File: config.mk
export PLATFORM = asap7
export DESIGN_NAME = dcache_write_buffer
export DESIGN_NICKNAME = d
export VERILOG_FILES = /design/src/rtl/dcache_write_buffer_pkg.sv /design/src/rtl/dcache_write_buffer_fifo.sv /design/src/rtl/dcache_write_buffer.sv
export SDC_FILE = /design/constraint.sdc
export NUM_CORES = 1
export LEC_CHECK = 0
export BUFFER_PORTS_ARGS = -buffer_cell BUFx2_ASAP7_75t_R
export CAP_MARGIN = 20
export CORE_ASPECT_RATIO = 1.2
export CORE_MARGIN = 1
export CORE_UTILIZATION = 55
export CORNER = BC
export DETAILED_ROUTE_END_ITERATION = 8
export GPL_ROUTABILITY_DRIVEN = 0
export PLACE_DENSITY_LB_ADDON = 0.05
export SLEW_MARGIN = 20
export SYNTH_ARGS = -nofsm -noshare
export SYNTH_HDL_FRONTEND = slang
export SYNTH_SLANG_ARGS = --single-unit
export TNS_END_PERCENT = 100
File: constraint.sdc
# times in ps, capacitances in fF
create_clock -name CLK -period 790 [get_ports CLK]
set_clock_uncertainty 15 [all_clocks]
set_input_delay 39.5 -clock CLK [delete_from_list [all_inputs] [get_ports CLK]]
set_output_delay 39.5 -clock CLK [all_outputs]
set_load 1 [all_outputs]
File: src/rtl/dcache_write_buffer_pkg.sv
// Shared definitions for the data-cache write buffer: widths, FSM encoding, entry layout.
package dcache_write_buffer_pkg;

  localparam int ADDR_W = 6;
  localparam int DATA_W = 32;

  typedef enum logic [1:0] {
    ST_IDLE   = 2'd0,
    ST_MWRITE = 2'd1,
    ST_MREAD  = 2'd2
  } state_t;

  typedef struct packed {
    logic [ADDR_W-1:0] addr;
    logic [DATA_W-1:0] data;
  } entry_t;

endpackage

File: src/rtl/dcache_write_buffer_fifo.sv
// wbuf_fifo: circular buffer of pending block writes with a fully associative address lookup.
// The forwarded-data output exists only when WBUF_FORWARD_EN is defined.
module wbuf_fifo
  import dcache_write_buffer_pkg::*;
#(
  parameter int DEPTH = 4
) (
  input  logic              clk,
  input  logic              srst_n,
  input  logic              wr_en,
  input  logic              pop,
  input  logic [ADDR_W-1:0] lookup_addr,
  input  logic [DATA_W-1:0] wr_data,
  output logic              full,
  output logic              empty,
  output entry_t            head,
  output logic              match,
`ifdef WBUF_FORWARD_EN
  output logic [DATA_W-1:0] match_data,
`endif
  output logic              match_head
);

  localparam int PW = $clog2(DEPTH);

  entry_t           mem_reg [DEPTH];
  logic [PW-1:0]    head_reg;
  logic [PW-1:0]    tail_reg;
  logic [PW:0]      count_reg;
  logic [PW-1:0]    match_idx;
  logic [DEPTH-1:0] hit;
  logic             push;

  // A slot is live when its distance from head is below count; pointers wrap naturally.
  generate
    for (genvar gi = 0; gi < DEPTH; gi++) begin : g_slot
      logic [PW-1:0] offset;
      assign offset  = PW'(gi) - head_reg;
      assign hit[gi] = ({1'b0, offset} < count_reg) && (mem_reg[gi].addr == lookup_addr);
    end
  endgenerate

  always_comb begin
    match_idx = '0;
    for (int i = 0; i < DEPTH; i++) begin
      if (hit[i]) match_idx = PW'(i);
    end
  end

`ifdef WBUF_FORWARD_EN
  always_comb begin
    match_data = '0;
    for (int i = 0; i < DEPTH; i++) begin
      if (hit[i]) match_data = mem_reg[i].data;
    end
  end
`endif

  assign match      = |hit;
  assign match_head = hit[head_reg];
  assign head       = mem_reg[head_reg];
  assign full       = (count_reg == (PW+1)'(DEPTH));
  assign empty      = (count_reg == '0);
  assign push       = wr_en && !match;

  always_ff @(posedge clk) begin
    if (!srst_n) begin
      head_reg  <= '0;
      tail_reg  <= '0;
      count_reg <= '0;
    end else begin
      if (push) tail_reg <= tail_reg + 1'b1;
      if (pop)  head_reg <= head_reg + 1'b1;
      case ({push, pop})
        2'b10:   count_reg <= count_reg + 1'b1;
        2'b01:   count_reg <= count_reg - 1'b1;
        default: count_reg <= count_reg;
      endcase
    end
  end

  // Addresses stay unique: a hit rewrites data in place instead of allocating.
  always_ff @(posedge clk) begin
    if (wr_en) begin
      if (match) mem_reg[match_idx].data <= wr_data;
      else       mem_reg[tail_reg]       <= '{addr: lookup_addr, data: wr_data};
    end
  end

endmodule

File: src/rtl/dcache_write_buffer.sv
// Write buffer between a data cache and data memory: queues evictions, arbitrates memory reads vs drains.
// Defining WBUF_FORWARD_EN lets reads hitting a buffered block return its data without a memory access.
module dcache_write_buffer
  import dcache_write_buffer_pkg::*;
#(
  parameter int DEPTH = 4
) (
  input  logic              CLK,
  input  logic              RESET,
  input  logic              C_READ,
  input  logic              C_WRITE,
  input  logic [ADDR_W-1:0] C_ADDRESS,
  input  logic [DATA_W-1:0] C_WRITEDATA,
  output logic [DATA_W-1:0] C_READDATA,
  output logic              C_BUSYWAIT,
  output logic              MEM_READ,
  output logic              MEM_WRITE,
  output logic [ADDR_W-1:0] MEM_ADDRESS,
  output logic [DATA_W-1:0] MEM_WRITEDATA,
  input  logic [DATA_W-1:0] MEM_READDATA,
  input  logic              MEM_BUSYWAIT
);

  state_t            state_reg, state_next;
  logic              read_done_reg, read_done_next;
  logic [DATA_W-1:0] read_data_reg;
  logic [ADDR_W-1:0] read_addr_reg;

  logic   fifo_full, fifo_empty, match, match_head;
  entry_t head;
  logic   head_locked, wr_accept, read_ready, read_miss, mem_done, pop;
`ifdef WBUF_FORWARD_EN
  logic [DATA_W-1:0] match_data;
`endif

  wbuf_fifo #(.DEPTH(DEPTH)) u_fifo (
    .clk         (CLK),
    .srst_n      (RESET),
    .wr_en       (wr_accept),
    .pop         (pop),
    .lookup_addr (C_ADDRESS),
    .wr_data     (C_WRITEDATA),
    .full        (fifo_full),
    .empty       (fifo_empty),
    .head        (head),
    .match       (match),
`ifdef WBUF_FORWARD_EN
    .match_data  (match_data),
`endif
    .match_head  (match_head)
  );

  assign mem_done = (state_reg != ST_IDLE) && !MEM_BUSYWAIT;
  assign pop      = (state_reg == ST_MWRITE) && !MEM_BUSYWAIT;

  // The head being drained must not change under the memory, so a hit on it waits for retire.
  always_comb begin
    head_locked = (state_reg == ST_MWRITE) && match_head;
    wr_accept   = RESET && C_WRITE && !C_READ && (match ? !head_locked : !fifo_full);
`ifdef WBUF_FORWARD_EN
    read_ready  = read_done_reg || match;
`else
    read_ready  = read_done_reg;
`endif
    read_miss   = C_READ && !match && !read_done_reg;
    C_BUSYWAIT  = RESET && ((C_READ && !read_ready) || (C_WRITE && !wr_accept));

    read_done_next = read_done_reg;
    if ((state_reg == ST_MREAD) && mem_done) read_done_next = 1'b1;
    else if (!C_READ || !C_BUSYWAIT)         read_done_next = 1'b0;
  end

`ifdef WBUF_FORWARD_EN
  assign C_READDATA = (C_READ && match && !read_done_reg) ? match_data : read_data_reg;
`else
  assign C_READDATA = read_data_reg;
`endif

  always_ff @(posedge CLK) begin
    if (!RESET) state_reg <= ST_IDLE;
    else        state_reg <= state_next;
  end

  always_ff @(posedge CLK) begin
    if (!RESET) begin
      read_done_reg <= 1'b0;
      read_data_reg <= '0;
      read_addr_reg <= '0;
    end else begin
      read_done_reg <= read_done_next;
      if ((state_reg == ST_MREAD) && mem_done)                read_data_reg <= MEM_READDATA;
      if ((state_reg == ST_IDLE) && (state_next == ST_MREAD)) read_addr_reg <= C_ADDRESS;
    end
  end

  // A full buffer must drain first or writes could stall forever behind a read stream.
  always_comb begin
    state_next = state_reg;
    case (state_reg)
      ST_IDLE: begin
        if (fifo_full)        state_next = ST_MWRITE;
        else if (read_miss)   state_next = ST_MREAD;
        else if (!fifo_empty) state_next = ST_MWRITE;
      end
      ST_MWRITE, ST_MREAD: if (!MEM_BUSYWAIT) state_next = ST_IDLE;
      default: state_next = ST_IDLE;
    endcase
  end

  always_comb begin
    MEM_WRITE     = 1'b0;
    MEM_READ      = 1'b0;
    MEM_ADDRESS   = '0;
    MEM_WRITEDATA = '0;
    case (state_reg)
      ST_MWRITE: begin
        MEM_WRITE     = 1'b1;
        MEM_ADDRESS   = head.addr;
        MEM_WRITEDATA = head.data;
      end
      ST_MREAD: begin
        MEM_READ    = 1'b1;
        MEM_ADDRESS = read_addr_reg;
      end
      default: ;
    endcase
  end

endmodule
==> flow_summary.ini, run 1 <==
[yosys]
synth-warning-count = 1
seq_area_frac_synth = 0.402
synthTopCellsByCount = DFFHQNx1, INVx1, AND3x1
yosys-top-cells-area = DFFHQNx1, OA211x2, AND3x1
synthArstFlopShare = 0
synth_seq_cells = 202
ys_types = 34
synthCells = 1182
synth_top_cell_by_area = DFFHQNx1
synth_top_area_frac = 0.402
avgSynthCellArea_sq_um = 0.124
synthFlopType = DFFHQNx1
synth_nets = 1257
synth_area_sq_um = 147
yosysMostFrequentCell = DFFHQNx1

[sta]
fmax_mhz = 1990
worst_pin_slew_ps = 209
rsz0062_at_grt = false
setup_viol = 0
hold_viol = 0
maxSlewHeadroom = 0.347
setup_tns_ps = 0
min_period_ps = 502
slew_viol_final = 0
fin_crit_sh = 0.635

[pwr]
switching_share = 0.240
power_density_nw_per_um2 = 5620
comb_power_share = 0.185
ir_drop_uv = 2030
power_leakage_uw = 0.117
internal_power_uw = 728
net-switching-power_uw = 230
p_clk_frac = 0.332
seqPwrFrac = 0.483
power_uw = 959

[critical_path]
crit_chain = XNOR2x1 > OR4x1 > OR3x2 > OA211x2 > OR4x1 > OA211x2 > NAND2x1 > AO21x2
endpoint_kind = flip-flop
start_kind = flip-flop
path_class = reg -> reg
cpPeakStageDelay_ps = 138
critPathMaxFanout = 66
critPathRequiredTime_ps = 835
slowest_stage = NAND2x1
cp.arrival_ps = 547
critPathTopFamily = simple AND/OR/NAND/NOR gates
cp_num_buf_inv = 0

[layout]
drive_gt1_frac = 0.489
n_fill_cell = 1472
final_nets = 1497
largest_register_ffs = 152
diodes = 0
area_growth_pct = 16.3
fin_cells = 1566
final_area_sq_um = 170

[floorplanning]
die_h_um = 19.9
die-area_sq_um = 336
die_x_um = 16.9
ios = 148
core_sq_um = 261
row_count = 65
initial_core_util = 0.563

[clock_network]
htreeDepth = 1
clk_latency_ps = 72
cts_sinks = 202
cts_setup_buffers = 0
cts_tree = built
cts-root-buf = BUFx4
ctsResizeCount = 0
cts_hold_buf = 123
cts_buffers = 23
clockBufferDepth = 3
clk_pin_slew_worst_paths_ps = 13

[global_routing]
grt_pass1_wl_um = 4770
grt_usage = 0.107
grt_max_degree = 68
grt.overflow.total = 0
grt_pass1_vias = 9714

[drt]
ant_nets = 0
vias = 10800
drc = 0
drtPass1Iterations = 4
totalWireLength_um = 3030
drt-initial-drc-count = 246
vias_per_cell = 6.88
wl_per_cell_um = 1.93

[status]
status = complete, no violations

[job]
cap_viol_max_count = 0

[placement]
dpl_cell_area_sq_um = 153
numPortBuffers = 147
dp.cells = 1369
hpwl_um = 1820

[worst_hold_path]
holdCritPathClass = in -> reg
[area by class of cell]
cell class | instances | area [sq um] | share of cell area
well taps | 130 | 3.79 | 0.0222
inverters | 188 | 8.22 | 0.0482
multi-input cells | 696 | 70.5 | 0.413
flip-flops and latches | 202 | 58.9 | 0.346
clock buffers | 38 | 5.73 | 0.0336
clock inverters | 1 | 0.0729 | 0.000428
repair buffers | 311 | 23.2 | 0.136
[worst paths after layout]
kind | from | end | slack [ps] | cells past startpoint
hold reg to reg | u_fifo.mem_reg[2][17]$_DFFE_PP_ | u_fifo.mem_reg[2][17]$_DFFE_PP_ | 30 | 2
setup reg to reg | u_fifo.mem_reg[0][34]$_DFFE_PP_ | u_fifo.mem_reg[3][28]$_DFFE_PP_ | 288 | 8
hold / removal | C_WRITEDATA[18] | u_fifo.mem_reg[2][18]$_DFFE_PP_ | 3 | 5
setup / recovery | u_fifo.mem_reg[0][34]$_DFFE_PP_ | u_fifo.mem_reg[3][28]$_DFFE_PP_ | 288 | 8
[cell families after synthesis]
group	count (synthesis)	share of synthesized area
AO/OA/AOI/OAI	343	0.252
XOR/XNOR	30	0.0332
buffers and inverters	284	0.117
flip-flops	202	0.402
AND/OR/NAND/NOR	323	0.195
[power groups by stage]
stage	Sequential [uW]	Combinational [uW]	Clock [uW]
2_1_floorplan	472	135	0
3_3_place_gp	475	159	0
3_5_place_dp	475	160	0
4_1_cts	463	174	320
5_1_grt	465	186	332
6_report	463	178	318
[worst register-to-register path: stages (launching register included)]
cell      delay, ps
DFFHQNx1         48
XNOR2x1          21
OR4x1            26
OR3x2            30
OA211x2          24
OR4x1            33
OA211x2          80
NAND2x1         171
AO21x2           42
[cells in the final DEF, fill, tap and decap left out, types with 2 or more instances in the layout]
| cell | count |
|---|---|
| BUFx12 | 3 |
| XNOR2x1 | 4 |
| AND5x1 | 3 |
| AND4x2 | 2 |
| OAI22x1 | 6 |
| OR4x1 | 3 |
| BUFx4f | 8 |
| BUFx16f | 2 |
| DFFHQNx1 | 201 |
| XOR2x2 | 14 |
| AO21x2 | 85 |
| AOI21x1 | 4 |
| OR2x2 | 33 |
| XNOR2x2 | 12 |
| AO211x2 | 2 |
| OR3x1 | 8 |
| OA211x2 | 112 |
| OAI21x1 | 4 |
| BUFx2 | 309 |
| AND4x1 | 2 |
| BUFx4 | 3 |
| NAND2x1 | 110 |
| AND2x2 | 19 |
| AO21x1 | 57 |
| OA31x2 | 3 |
| AOI211x1 | 2 |
| AND3x1 | 134 |
| BUFx3 | 4 |
| BUFx8 | 20 |
| INVx1 | 188 |
| OA21x2 | 67 |
| NOR2x1 | 6 |
[through the flow]
stage | hold WS, ps | worst slack (ps) | utilization
after floorplan | 28.6 | 485 | -
after global placement | 29.5 | 303 | 0.585
after detailed placement | 29.5 | 300 | 0.588
after CTS | 0.00894 | 316 | 0.644
after global routing | 0.0257 | 290 | 0.654
final | 2.72 | 288 | 0.654
[per-layer routing]
metal  routed length (um)  up-vias  global-route usage
M2                   1170     5779               0.241
M1                      -     4385                   -
M5                     95        0              0.0195
M7                      0        -                   0
M4                    244      115              0.0289
M6                      0        0                   0
M3                   1520      499               0.226
No activity file was read; power rests on OpenSTA's default activity.
==> inputs of run 2 (changes only) <==
--- a/config.mk
+++ b/config.mk
@@ -9,7 +9,7 @@
 export CAP_MARGIN = 20
 export CORE_ASPECT_RATIO = 1.2
 export CORE_MARGIN = 1
-export CORE_UTILIZATION = 55
+export CORE_UTILIZATION = 53
 export CORNER = BC
 export DETAILED_ROUTE_END_ITERATION = 8
 export GPL_ROUTABILITY_DRIVEN = 0
==> constraint.sdc (replaced) <==
# times in ps, capacitances in fF
create_clock -name CLK -period 410 [get_ports CLK]
set_clock_uncertainty 15 [all_clocks]
set_input_delay 20.5 -clock CLK [delete_from_list [all_inputs] [get_ports CLK]]
set_output_delay 20.5 -clock CLK [all_outputs]
set_load 1 [all_outputs]
==> run 2 against run 1 <==
Critical path depth up 3. Cell count up 12%. Worst setup slack worse by 250 ps. Core utilization up 1.5 points. First-iteration DRC count down 13%. Global-route usage up 0.33 points. Count of clock-buffer cells in the layout unchanged. Non-clock buffer count up 183. Routed wire length up 8.6%. Largest cell class unchanged.
==> flow_summary.ini, run 2 (synthesized netlist as in run 1, its figures left out) <==
[layout]
final_area_sq_um = 183
final_cell_mix = BUFx2, DFFHQNx1, INVx1
fin_cells = 1752
final_common_cell = BUFx2
final_nets = 1680
fin_util = 0.669
drive_gt1_frac = 0.546
diodes = 0
area_growth_pct = 24.8
largest_register_ffs = 152

[sta]
fmax_mhz = 2690
fin_crit_sh = 0.906
maxSlewHeadroom = 0.388
rsz0062_at_grt = false
min_period_ps = 371
hold_viol = 0
slew_viol_final = 0
worst_pin_slew_ps = 196
setup_tns_ps = 0
setup_viol = 0

[drt]
drc = 0
drtPass1Iterations = 4
vias_per_cell = 6.69
wl_per_cell_um = 1.88
ant_nets = 0
vias = 11700
totalWireLength_um = 3290
drt-initial-drc-count = 214

[worst_hold_path]
holdCritPathClass = in -> reg

[clock_network]
clockBufferDepth = 3
cts_setup_buffers = 0
clk_latency_ps = 70
cts_sinks = 202
htreeDepth = 1
cts-root-buf = BUFx4
cts_hold_buf = 287
ctsResizeCount = 0
cts_tree = built
clk_pin_slew_worst_paths_ps = 13
cts_buffers = 23

[critical_path]
crit_chain = AO21x1 > AOI211x1 > OA211x2 > AOI211x1 > OR4x1 > OA211x2 > BUFx3 > AND3x1 > BUFx2 > AO21x2 > BUFx2
cp.arrival_ps = 420
path_class = reg -> reg
crit_end = u_fifo.mem_reg[3][9]$_DFFE_PP_
slowest_stage = DFFHQNx1
endpoint_kind = flip-flop
critPathMaxFanout = 64
reg2reg_depth = 11
timing.rr.start = u_fifo.head_reg[0]$_SDFFE_PN0P_
start_kind = flip-flop
r2r-end = u_fifo.mem_reg[3][9]$_DFFE_PP_
r2r_setup_slack_ps = 39
critPathRequiredTime_ps = 459
worstSetupStartpoint = u_fifo.head_reg[0]$_SDFFE_PN0P_
cpPeakStageDelay_ps = 60

[pwr]
net-switching-power_uw = 446
seqPwrFrac = 0.491
ir_drop_uv = 3850
power_density_nw_per_um2 = 9920
power_leakage_uw = 0.127
internal_power_uw = 1370
switching_share = 0.246
p_clk_frac = 0.303
comb_power_share = 0.206

[placement]
dpl_cell_area_sq_um = 154
numPortBuffers = 147
dp.cells = 1385
hpwl_um = 1840

[status]
status = complete, no violations

[floorplanning]
core_sq_um = 274
die_h_um = 20.2
ios = 148
die_x_um = 17.2
die-area_sq_um = 347
initial_core_util = 0.536
row_count = 67

[global_routing]
grt_max_degree = 65
grt.overflow.total = 0
grt_pass1_wl_um = 5150
grt_usage = 0.110
grt_pass1_vias = 10900

[job]
cap_viol_max_count = 0
-- run 2: cell count changes in the layout (fill, tap and decap cells not counted), sizes merged --
cell,change
INV,-1
BUF,+183
-- run 2: metrics by stage --
stage	setup WS [ps]	hold slack (ps)	power [uW]
after CTS	47.9	-29.8	1810
after global routing	33.5	0.874	1870
after global placement	71.9	29.5	1220
final	38.7	3.41	1820
after floorplan	113	16.8	1170
after detailed placement	69.4	29.5	1220
-- run 2: layout make-up --
cell class	instances	area, sq um
Inverter	188	8.22
Sequential cell	202	58.9
Clock buffer	38	5.03
Tap cell	134	3.91
Fill cell	1519	90.5
Multi-Input combinational cell	696	70.5
Timing Repair Buffer	494	36.5
-- run 2: metal layers --
metal  wire length, um  global-route usage  vias up
M6                   0                   0        0
M5                 104              0.0252        0
M3                1690               0.243      567
M2                1230               0.239     6279
M7                   0                   0        -
M4                 262              0.0234      118
M1                   -                   -     4750
-- run 2: worst max-delay path, delay by kind of cell (launching register included) --
kind	cells	cell delay, ps
AO/OA/AOI/OAI	6	137
buffers and inverters	3	74
flip-flops	1	60
AND/OR/NAND/NOR	2	62
-- run 2: how the worst min path moves through the flow --
stage / from / end / slack (ps) / cells past startpoint
6_report: RESET / flip-flop / 3 / 4
5_1_grt: C_ADDRESS[1] / u_fifo.mem_reg[2][33]$_DFFE_PP_ / 0.9 / 5
4_1_cts: MEM_READDATA[1] / C_READDATA[1]$_SDFFE_PN0P_ / -30 / 3
3_5_place_dp: u_fifo.mem_reg[2][17]$_DFFE_PP_ / u_fifo.mem_reg[2][17]$_DFFE_PP_ / 30 / 2
3_3_place_gp: u_fifo.mem_reg[2][2]$_DFFE_PP_ / u_fifo.mem_reg[2][2]$_DFFE_PP_ / 30 / 2
2_1_floorplan: C_WRITEDATA[0] / u_fifo.mem_reg[0][0]$_DFFE_PP_ / 17 / 2
-- run 2: power by group through the flow --
| stage | combinational (uW) | sequential (uW) | clock, uW |
|---|---|---|---|
| after detailed placement | 309 | 915 | 0 |
| final | 373 | 892 | 551 |
| after CTS | 363 | 892 | 558 |
| after global routing | 390 | 895 | 581 |
| after global placement | 308 | 915 | 0 |
| after floorplan | 260 | 910 | 0 |
